## config.mk

```make
export PLATFORM = ihp-sg13g2
export DESIGN_NAME = fwd_hazard_unit
export DESIGN_NICKNAME = d
export VERILOG_FILES = /design/src/rtl/hazard_pkg.sv /design/src/rtl/fwd_src_cmp.sv /design/src/rtl/fwd_hazard_unit.sv
export SDC_FILE = /design/constraint.sdc
export NUM_CORES = 1
export LEC_CHECK = 0
export BUFFER_PORTS_ARGS = -buffer_cell sg13g2_buf_2
export CAP_MARGIN = 40
export CORE_UTILIZATION = 50
export CTS_BUF_LIST = sg13g2_buf_2
export DETAILED_ROUTE_END_ITERATION = 10
export HOLD_SLACK_MARGIN = 0.02
export PLACE_DENSITY = 0.76
export SLEW_MARGIN = 10
export SYNTH_ARGS = -nofsm -noshare
export SYNTH_HDL_FRONTEND = slang
export SYNTH_SLANG_ARGS = --single-unit
```

## constraint.sdc

```tcl
create_clock -name clk -period 2.3 [get_ports clk]
set_clock_uncertainty 0.1 [all_clocks]
set_input_delay 0.115 -clock clk [delete_from_list [all_inputs] [get_ports clk]]
set_output_delay 0.115 -clock clk [all_outputs]
set_load 0.02 [all_outputs]
```

## src/rtl/hazard_pkg.sv

```systemverilog
// Shared encodings for the forwarding/hazard unit and its per-source comparator.
package hazard_pkg;

    // Forwarding select encodings seen by the EX-stage operand muxes
    localparam logic [1:0] SEL_RF  = 2'b00;  // operand comes from the register file
    localparam logic [1:0] SEL_MEM = 2'b01;  // operand comes from the MEM-stage result
    localparam logic [1:0] SEL_WB  = 2'b10;  // operand comes from the WB-stage result

    // Register ID that never produces a match (the PC); 2**REG_W disables it
    localparam int DEFAULT_IGNORE_REG = 15;

endpackage

```

## src/rtl/fwd_src_cmp.sv

```systemverilog
// Per-source comparator: tests one ID-stage source against the EX and MEM
// destinations and proposes the forwarding select for that source.
module fwd_src_cmp
    import hazard_pkg::*;
#(
    parameter int REG_W      = 4,
    parameter int IGNORE_REG = DEFAULT_IGNORE_REG
) (
    input  logic             id_valid,
    input  logic [REG_W-1:0] src,
    input  logic             src_valid,
    input  logic [REG_W-1:0] ex_dest,
    input  logic             ex_wb_en,
    input  logic [REG_W-1:0] mem_dest,
    input  logic             mem_wb_en,
    output logic             match_ex,
    output logic             match_mem,
    output logic [1:0]       next_sel
);

    logic src_live;

    // A source can only match when it is really read and is not the ignored ID
    assign src_live = id_valid & src_valid & (int'(src) != IGNORE_REG);

    // Compare against both producers; the EX instruction is younger and wins
    always_comb begin
        match_ex  = src_live & ex_wb_en  & (src == ex_dest);
        match_mem = src_live & mem_wb_en & (src == mem_dest);
        if (match_ex)
            next_sel = SEL_MEM;
        else if (match_mem)
            next_sel = SEL_WB;
        else
            next_sel = SEL_RF;
    end

endmodule

```

## src/rtl/fwd_hazard_unit.sv

```systemverilog
// Forwarding and hazard control: evaluates ID sources one cycle early,
// registers EX-aligned forwarding selects, detects stalls, counts stall
// cycles and watches for runs of consecutive stalls.
module fwd_hazard_unit
    import hazard_pkg::*;
#(
    parameter int REG_W      = 4,
    parameter int NUM_SRC    = 2,
    parameter int IGNORE_REG = DEFAULT_IGNORE_REG,
    parameter int CNT_W      = 16,
    parameter int MAX_STALL  = 8
) (
    input  logic                     clk,
    input  logic                     rst,
    input  logic                     fwd_en,
    input  logic                     flush,
    input  logic                     id_valid,
    input  logic [NUM_SRC*REG_W-1:0] id_src,
    input  logic [NUM_SRC-1:0]       id_src_valid,
    input  logic [REG_W-1:0]         ex_dest,
    input  logic                     ex_wb_en,
    input  logic                     ex_mem_read,
    input  logic [REG_W-1:0]         mem_dest,
    input  logic                     mem_wb_en,
    output logic [NUM_SRC*2-1:0]     sel_src,
    output logic                     hazard_stall,
    output logic [CNT_W-1:0]         stall_cnt,
    output logic                     stall_timeout
);

    localparam int WD_W = $clog2(MAX_STALL + 1);

    logic [NUM_SRC-1:0]   match_ex;
    logic [NUM_SRC-1:0]   match_mem;
    logic [NUM_SRC*2-1:0] next_sel;
    logic [WD_W-1:0]      consec_cnt;
    logic                 load_use;
    logic                 any_raw;

    // Saturating increment: holds at all-ones instead of wrapping
    function automatic logic [CNT_W-1:0] sat_inc(input logic [CNT_W-1:0] v);
        return (&v) ? v : v + 1'b1;
    endfunction

    for (genvar i = 0; i < NUM_SRC; i++) begin : g_src
        fwd_src_cmp #(
            .REG_W      (REG_W),
            .IGNORE_REG (IGNORE_REG)
        ) u_cmp (
            .id_valid  (id_valid),
            .src       (id_src[i*REG_W +: REG_W]),
            .src_valid (id_src_valid[i]),
            .ex_dest   (ex_dest),
            .ex_wb_en  (ex_wb_en),
            .mem_dest  (mem_dest),
            .mem_wb_en (mem_wb_en),
            .match_ex  (match_ex[i]),
            .match_mem (match_mem[i]),
            .next_sel  (next_sel[i*2 +: 2])
        );
    end

    // Stall decision: load-use only when forwarding, any RAW otherwise; flush overrides
    always_comb begin
        load_use     = (|match_ex) & ex_mem_read;
        any_raw      = |(match_ex | match_mem);
        hazard_stall = ~flush & (fwd_en ? load_use : any_raw);
    end

    // ID->EX select register: a flushed, stalled or non-forwarding slot reads the regfile
    always_ff @(posedge clk or posedge rst) begin
        if (rst)
            sel_src <= '0;
        else if (flush || hazard_stall || !fwd_en)
            sel_src <= '0;
        else
            sel_src <= next_sel;
    end

    // Performance counter of stall cycles, saturating
    always_ff @(posedge clk or posedge rst) begin
        if (rst)
            stall_cnt <= '0;
        else if (hazard_stall)
            stall_cnt <= sat_inc(stall_cnt);
    end

    // Watchdog: count consecutive stalls and latch the timeout once MAX_STALL is reached
    always_ff @(posedge clk or posedge rst) begin
        if (rst) begin
            consec_cnt    <= '0;
            stall_timeout <= 1'b0;
        end else if (hazard_stall) begin
            if (consec_cnt != WD_W'(MAX_STALL))
                consec_cnt <= consec_cnt + 1'b1;
            if (consec_cnt >= WD_W'(MAX_STALL - 1))
                stall_timeout <= 1'b1;
        end else begin
            consec_cnt <= '0;
        end
    end

endmodule
```

Word-level counts from Yosys, hierarchy flattened
Index checks and enable logic that the tools add are counted.
{"block": "word_totals", "register_bits": 25, "out_inout_bits": 22}
{"block": "classes", "n_addsub": 2, "n_lt_le_gt_ge": 1, "eq_ne": 8, "mux": 8, "bitwise": 17, "n_reduce_logical": 8}
{"cell": "16-bit by 1-bit adder with 16-bit output, second input constant", "n": 1}
{"cell": "4-bit equality test", "n": 4}
{"cell": "16-bit AND reduction", "n": 1}
{"cell": "1-bit AND", "n": 14}
{"cell": "4-bit two-way mux", "n": 3}
{"cell": "2-bit two-way mux", "n": 4}
{"cell": "4-bit by 1-bit inequality test with 1-bit output, second input constant", "n": 2}
{"cell": "4-bit by 1-bit adder with 4-bit output, second input constant", "n": 1}
{"cell": "4-bit by 3-bit >= comparator with 1-bit output, second input constant", "n": 1}
{"cell": "4-bit inequality test, second input constant", "n": 1}
{"cell": "2-bit AND reduction", "n": 2}
{"cell": "2-bit OR reduction", "n": 2}
{"cell": "1-bit logical OR", "n": 2}
{"cell": "2-bit by 1-bit inequality test with 1-bit output, second input constant", "n": 1}
{"cell": "1-bit NOT", "n": 2}
{"cell": "2-bit OR", "n": 1}
{"cell": "1-bit zero test", "n": 1}
{"cell": "1-bit two-way mux", "n": 1}

Depth between registers and ports, before layout
Gate-level depths: netlist of the first run.
{"block": "logic_depth", "ltp_word": 11, "mapped_depth": 7, "ltp_nobuf": 6}

Hierarchy
Synthesis of the first run repeated with hierarchy kept, for this count alone.
{"block": "hier_totals", "cells_unflattened": 152, "hier_area_um2": 2538.3}
{"mod": "fwd_hazard_unit", "n_inst": 1, "cells_per_inst": 116, "area_per_inst_um2": 2113.8, "seq_area_each_um2": 1224.7}
{"mod": "fwd_src_cmp", "n_inst": 2, "cells_per_inst": 18, "area_per_inst_um2": 212.3, "seq_area_each_um2": 0.0}

Worst setup path before layout of the first run
Ideal clock, no wire load.
{"block": "synth_path", "path_type": "register -> register", "start": "reg stall_cnt[0]", "end": "reg stall_cnt[13]", "t_arrival_ns": 1.431, "setup_slack_ns": 0.642, "path_stages_with_launch": 8, "n_path_buf": 1, "cell_sequence": "dfrbpq_1 > and4_2 > nand4_1 > nor4_2 > buf_8 > nor4_1 > a22oi_1 > xnor2_1"}
{"block": "synth_between", "elab_chain_cells": 3, "word_cells_on_any_way": 4, "cone_classes": "add/sub: 1; bitwise: 1; reduce/logical: 2"}
{"element": "start, declared", "line_no": "fwd_hazard_unit.sv:27", "source": "output logic [CNT_W-1:0] stall_cnt,"}
{"element": "start signal, assigned", "line_no": "fwd_hazard_unit.sv:85", "source": "stall_cnt <= sat_inc(stall_cnt);"}
{"element": "parallel branches: the longest is 3 deep, another holds 16-bit by 1-bit adder with 16-bit output"}
Parallel ways; which one is timed is not known.
A chain may end at the register's enable or synchronous reset.

Worst setup path after layout of the first run
{"block": "layout_path", "start": "reg stall_cnt[0]", "end": "reg stall_cnt[4]"}
The elaborated chain is that of the path after synthesis.

==> results of run 1 <==
[metal layers]
layer / track usage [%] / vias to the layer above / part of all wire (%)
Metal1: - / 789 / -
Metal2: 16.2 / 649 / 53
Metal3: 10.0 / 34 / 43
Metal4: 0.347 / 0 / 3.7
Metal5: 0 / - / 0
[cell usage after synthesis (3+ instances only)]
master	number	share of area [%]
buf_4	4	2.0
dfrbpq_1	25	41
nor4_1	19	7.0
nor2_1	5	1.2
and4_1	5	2.4
xor2_1	17	8.3
nor4_2	3	2.2
nand3_1	4	1.2
a22oi_1	13	4.7
inv_1	14	2.6
nor2b_1	3	0.91
nand2_1	15	3.7
o21ai_1	7	2.1
buf_8	4	3.2
nor3_1	14	4.3
xnor2_1	16	7.8
nand2b_1	3	0.91
nand4_1	3	1.1
[sequential cells by signal, indices dropped and copies added (netlist names)]
| name | flops |
|---|---|
| sel_src | 4 |
| stall_timeout | 1 |
| consec_cnt | 4 |
| stall_cnt | 16 |
[cells by family (layout without fill, tap and decap cells)]
kind of cell              after synthesis  count (layout)  synth area share, %
AOI/OAI and AO/OA                      21              21                 7.18
xor gates and xnor gates               33              33                 16.1
buffers and inverters                  23              86                 7.99
DFF                                    25              25                 41.2
muxes                                   1               1                0.610
and+or+nand+nor                        79              79                 27.0
[path summary, 6_finish.rpt]
| path | start | end | slack (ns) |
|---|---|---|---|
| max in group asynchronous | rst | stall_cnt[9]$_DFFE_PP0P_ | 1.43 |
| worst max-delay path | stall_cnt[0]$_DFFE_PP0P_ | stall_cnt[4]$_DFFE_PP0P_ | 0.32 |
| worst max register to register | stall_cnt[0]$_DFFE_PP0P_ | stall_cnt[4]$_DFFE_PP0P_ | 0.32 |
| worst min-delay path | ex_wb_en | sel_src[0]$_DFF_PP0_ | 0.08 |
| worst min register to register | stall_timeout$_DFFE_PP0P_ | stall_timeout$_DFFE_PP0P_ | 0.20 |
| min in group asynchronous | rst | consec_cnt[1]$_DFFE_PP0P_ | 0.10 |
[metrics by stage]
stage,worst slack (ns),hold slack (ns)
2_1_floorplan,0.642,0.175
3_3_place_gp,0.485,0.174
3_5_place_dp,0.397,0.186
4_1_cts,0.345,0.0714
5_1_grt,0.164,0.0772
6_report,0.322,0.0750
[report_power, final]
part | switching [mW] | internal, mW
combinational | 0.0531 | 0.0439
clock | 0.0885 | 0.0476
sequential | 0.0135 | 0.599
[critical path, stage by stage (launching register included)]
cell	delay, ns
dfrbpq_1	0.25
and4_2	0.22
nand4_1	0.25
nor4_2	0.37
buf_1	0.19
buf_1	0.18
nor3_1	0.08
a22oi_1	0.11
xnor2_1	0.10
[area by class of cell]
type | count | area share (%)
Sequential cell | 25 | 35.8
Multi-Input combinational cell | 134 | 44.2
Clock inverter | 3 | 0.477
Inverter | 14 | 2.22
Timing Repair Buffer | 64 | 16.0
Clock buffer | 5 | 1.32
==> reports/results.tsv, run 1 <==
stage	metric	value	unit
synthesis	Synth warnings	1	
routing	Detailed Routing Iterations Pass 1	4	
worst_setup_path	Worst setup EP type	flip-flop	
worst_hold_path	Hold Path Cell Cnt	5	
placed_design	Placed Instances	237	
cts	TritonCTS buffer count	5	
grt	initial antenna violation count	0	
cts	CTS tree	done	
cts	# clock sinks	25	
cts	htree depth	2	
floorplanning	Initial Util	51.2	%
floorplanning	tap cells	0	
sta	RSZ-0062 raised after global routing	false	
floorplanning	IO Count	48	
grt	Tot GR Track Use	6.45	%
final_layout	nets@finish	270	
sta	Setup TNS	0	ns
synthesis	cell count after synthesis	182	
sta	max-fanout violation count	0	
worst_setup_path	worst r2r path cells	8	
sta	Final Max Slew Viols	0	
routing	1st-iter DRT viols	88	
job	max-capacitance violation count	0	
synthesis	Post-Syn Area	2980	um^2
sta	Final Cycle Share	86.0	%
synthesis	post-synthesis register bit count	25	
sta	Slew headroom	86.3	%
routing	DR WL/cell	23.1	um
routing	wire length on Metal2	3020	um
cts	clock slew at reported path FFs	0.07	ns
placed_design	placed cell areas	3360	um^2
final_layout	share of layout cells above drive strength 1	23.7	%
final_layout	Storage cell area	1220	um^2
final_layout	most common cell after layout, fill and taps aside	buf_2	
floorplanning	Site Rows	20	
grt	vias in the first global route	1535	
worst_setup_path	WS Path Type	flip-flop to flip-flop	
synthesis	Avg Synthesized Cell Area	16.3	um^2
final_layout	Non-Filler Instances	245	
routing	WL Metal3	2440	um
cts	cts repair resizes	0	
final_layout	post-layout instance area	3430	um^2
routing	routed length on Metal4	209	um
power_and_ir_drop	Peak VDD IR	0.00171	V
routing	vias per cell	6.01	
sta	# setup viols final	0	
placed_design	post-DP HPWL	4600	um
worst_setup_path	Critical Path RT	2.28	ns
final_layout	commonest cells after routing, fill and taps aside	buf_2, dfrbpq_1, nor4_1	
synthesis	top_reg_cell synth	dfrbpq_1	
routing	via count	1472	
routing	Routed WL	5670	um
final_layout	area delta synth->final	15.1	%
status	status	finished, final reports clean	
grt	grt ovf	0	
placed_design	IO buf count	47	
worst_hold_path	worst min path class	input pin to flip-flop	
synthesis	Seq/Total Area, Yosys	41.2	%
placed_design	final RePlAce weighted congestion	0.586	
final_layout	multi-input gate area in the final layout	1510	um^2
sta	Final Critical Period	1.98	ns
sta	fmax	506	MHz
synthesis	Synth Net Count	208	
cts	Clk Latency, worst-skew pair	0.20	ns
worst_setup_path	CP arrival	1.96	ns
floorplanning	Die H	112	um
power_and_ir_drop	total power	0.845	mW
sta	Worst Max-Slew Pin Slew	0.344	ns
routing	drt drc	0	
worst_setup_path	Crit Path Max Fanout	8	
cts	clock root buffer master	buf_2	
worst_setup_path	startpoint types	flip-flop	
cts	post-CTS setup buffer count	0	
cts	Clock Tree Buf Depth	2	
floorplanning	chip width	112	um
grt	largest net degree at the start of global routing	9	
sta	Final Hold Fails	0	
final_layout	Antenna diodes	0	
floorplanning	Core Area	5810	um^2
cts	hold buffer count at cts	0	
power_and_ir_drop	leakage	163	nW
final_layout	# fillers	320	
routing	post-detailed-route count of antenna-violating nets	0	
synthesis	Netlist cell types	26	
final_layout	final core utilization	59.0	%
grt	first-pass GRT wire length	9130	um
power_and_ir_drop	pwr dens	247	nW/um^2
floorplanning	Die ar.	12600	um^2
No activity file was read; power rests on OpenSTA's default activity.
==> inputs of run 2 (changes only) <==
--- a/config.mk
+++ b/config.mk
@@ -5,13 +5,14 @@
 export SDC_FILE = /design/constraint.sdc
 export NUM_CORES = 1
 export LEC_CHECK = 0
+export ABC_AREA = 1
 export BUFFER_PORTS_ARGS = -buffer_cell sg13g2_buf_2
 export CAP_MARGIN = 40
 export CORE_UTILIZATION = 50
 export CTS_BUF_LIST = sg13g2_buf_2
 export DETAILED_ROUTE_END_ITERATION = 10
 export HOLD_SLACK_MARGIN = 0.02
-export PLACE_DENSITY = 0.76
+export PLACE_DENSITY = 0.78
 export SLEW_MARGIN = 10
 export SYNTH_ARGS = -nofsm -noshare
 export SYNTH_HDL_FRONTEND = slang
==> reports/results.tsv, run 2 <==
stage	metric	value	unit
status	status	finished, final reports clean	
final_layout	Largest register FFs	16	
floorplanning	Core Area	5240	um^2
sta	Final Hold Fails	0	
worst_setup_path	CP top delay family	simple AND/OR/NAND/NOR gates	
routing	1st-iter DRT viols	45	
sta	Final Critical Period	2.02	ns
final_layout	nets@finish	265	
worst_setup_path	CP arrival	2.01	ns
final_layout	Antenna diodes	0	
grt	first-pass GRT wire length	7810	um
routing	Routed WL	4740	um
worst_setup_path	startpoint types	flip-flop	
worst_setup_path	CP cell instances	nand2_2 > nor3_2 > nand4_1 > nor3_2 > nand4_1 > nor3_2 > nand3_1 > nand2_2 > buf_1 > nand2_1 > nand2_1	
job	max-capacitance violation count	0	
worst_setup_path	WS Path Type	flip-flop to flip-flop	
cts	clock root buffer master	buf_2	
floorplanning	IO Count	48	
sta	Worst Max-Slew Pin Slew	0.249	ns
synthesis	Synth top area share	45.5	%
grt	vias in the first global route	1287	
final_layout	most common cell after layout, fill and taps aside	buf_2	
routing	vias per cell	5.12	
routing	via count	1228	
synthesis	cell count after synthesis	180	
synthesis	Avg Synthesized Cell Area	14.9	um^2
synthesis	Synth warnings	1	
floorplanning	Site Rows	19	
synthesis	top_reg_cell synth	dfrbpq_1	
floorplanning	tap cells	0	
grt	initial antenna violation count	0	
synthesis	Post-Syn Area	2690	um^2
synthesis	most common cell in the synthesized netlist	nand2_1	
routing	Detailed Routing Iterations Pass 1	4	
power_and_ir_drop	Peak VDD IR	0.00302	V
routing	DR WL/cell	19.7	um
worst_setup_path	Slowest cell on crit path	dfrbpq_1	
worst_setup_path	Most common cell on crit path	nor3_2	
final_layout	# fillers	287	
cts	clock slew at reported path FFs	0.07	ns
floorplanning	Die ar.	11700	um^2
power_and_ir_drop	leakage	144	nW
worst_setup_path	Crit Path Max Fanout	8	
cts	Clk Latency, worst-skew pair	0.20	ns
floorplanning	chip width	108	um
placed_design	final RePlAce weighted congestion	0.585	
placed_design	IO buf count	47	
placed_design	dpl ws	0.310	ns
sta	max-fanout violation count	0	
cts	# clock sinks	25	
cts	Clock Tree Buf Depth	2	
final_layout	commonest cells after routing, fill and taps aside	buf_2, nand2_1, dfrbpq_1, inv_1, nand3_1	
worst_setup_path	CP max stage delay	0.25	ns
cts	TritonCTS buffer count	5	
cts	htree depth	2	
floorplanning	Initial Util	51.3	%
sta	Setup TNS	0	ns
floorplanning	Die H	108	um
sta	PnR worst setup slack	0.277	ns
synthesis	Synth Net Count	206	
final_layout	Biggest register	stall_cnt	
grt	Tot GR Track Use	5.87	%
routing	post-detailed-route count of antenna-violating nets	0	
routing	drt drc	0	
worst_setup_path	Critical Path RT	2.29	ns
sta	# setup viols final	0	
worst_setup_path	Worst setup EP type	flip-flop	
worst_setup_path	Worst Path Buf+Inv	1	
sta	fmax	494	MHz
power_and_ir_drop	pwr dens	258	nW/um^2
sta	Final Cycle Share	88.0	%
sta	Slew headroom	90.1	%
placed_design	post-DP HPWL	3920	um
grt	largest net degree at the start of global routing	9	
cts	CTS tree	done	
final_layout	area delta synth->final	17.5	%
synthesis	Area contributors post-synth	dfrbpq_1, nand2_1, xor2_1, nand3_1, xnor2_1	
worst_hold_path	worst min path class	input pin to flip-flop	
final_layout	share of layout cells above drive strength 1	24.2	%
final_layout	biggest registers after layout	stall_cnt x16, consec_cnt x4, sel_src x4	
sta	Final Max Slew Viols	0	
sta	RSZ-0062 raised after global routing	false	
grt	grt ovf	0	
synthesis	top post-synthesis cells by count	nand2_1, dfrbpq_1, nand3_1, inv_1	
synthesis	biggest area consumer among synthesized cells	dfrbpq_1	
synthesis	Netlist cell types	21	
synthesis	Seq/Total Area, Yosys	45.5	%
synthesis	post-synthesis register bit count	25	
## run 2: changes by cell type in the layout (fill, tap and decap cells not counted), sizes merged, moves of 2 or more
cell,change
nand2,+26
nor4,-20
nand3,+16
a22oi,-13
buf,-8
nor2,+8
and4,-6
xnor2,-6
inv,+5
xor2,-4
o21ai,-3
a21oi,+2
nand2b,-2
## run 2: worst paths after layout
kind / startpoint / to / slack [ns] / depth (start not counted)
hold reg to reg: stall_timeout$_DFFE_PP0P_ / stall_timeout$_DFFE_PP0P_ / 0.19 / 1
hold / removal: flush / sel_src[0]$_DFF_PP0_ / 0.05 / 4
max in group asynchronous: rst / stall_cnt[8]$_DFFE_PP0P_ / 1.48 / 4
min in group asynchronous: rst / consec_cnt[1]$_DFFE_PP0P_ / 0.12 / 2
setup / recovery: stall_cnt[0]$_DFFE_PP0P_ / stall_cnt[8]$_DFFE_PP0P_ / 0.28 / 11
setup reg to reg: stall_cnt[0]$_DFFE_PP0P_ / stall_cnt[8]$_DFFE_PP0P_ / 0.28 / 11
## run 2: per-stage QoR
step | hold WS (ns) | power [mW] | instances | util (%) | cell area, um^2
detailed placement | 0.168 | 0.692 | 231 | 58.8 | 3080
finish | 0.0474 | 0.815 | 240 | 60.3 | 3160
CTS | 0.0353 | 0.819 | 240 | 60.3 | 3160
global route | 0.0254 | 0.842 | 240 | 60.3 | 3160
global placement | 0.171 | 0.690 | 231 | 58.8 | 3080
floorplan | 0.140 | 0.656 | 180 | - | 2690
## run 2: what timing repair did
action	in CTS	in global routing
setup buffers	0	0
gates resized for setup	0	0
hold endpoints to repair	4	0
hold buffers	1	0
## run 2: area by class of cell
type                       instances  area, um^2  area share, %
sequential                        25        1220           38.8
clock inverter                     3        16.3          0.517
timing repair buffer              57         508           16.1
multi-input combinational        131        1260           39.9
inverter                          19         105           3.33
clock buffer                       5        45.4           1.44
## run 2: power by group
part | total [mW] | internal (mW) | switching [mW]
sequential | 0.604 | 0.596 | 0.00826
clock | 0.135 | 0.0475 | 0.0878
combinational | 0.0761 | 0.0367 | 0.0395
## run 2: layer usage
layer	vias to the layer above	wire [um]	track usage, %
Metal5	-	0	0
Metal4	0	54	0
Metal3	9	2290	10.0
Metal2	505	2390	14.0
Metal1	714	-	-
## run 2: cells by family after synthesis
logic type,after synthesis,share of synthesized area [%]
simple gates,101,32.1
flops,25,45.5
buf+inv,24,7.62
xor+xnor,23,12.4
compound gates,7,2.36
## run 2: worst min-delay path, cell delays in order
cell and delay, ns:
buf_2 0.05, inv_1 0.04, nand3_1 0.08, nor2b_1 0.04
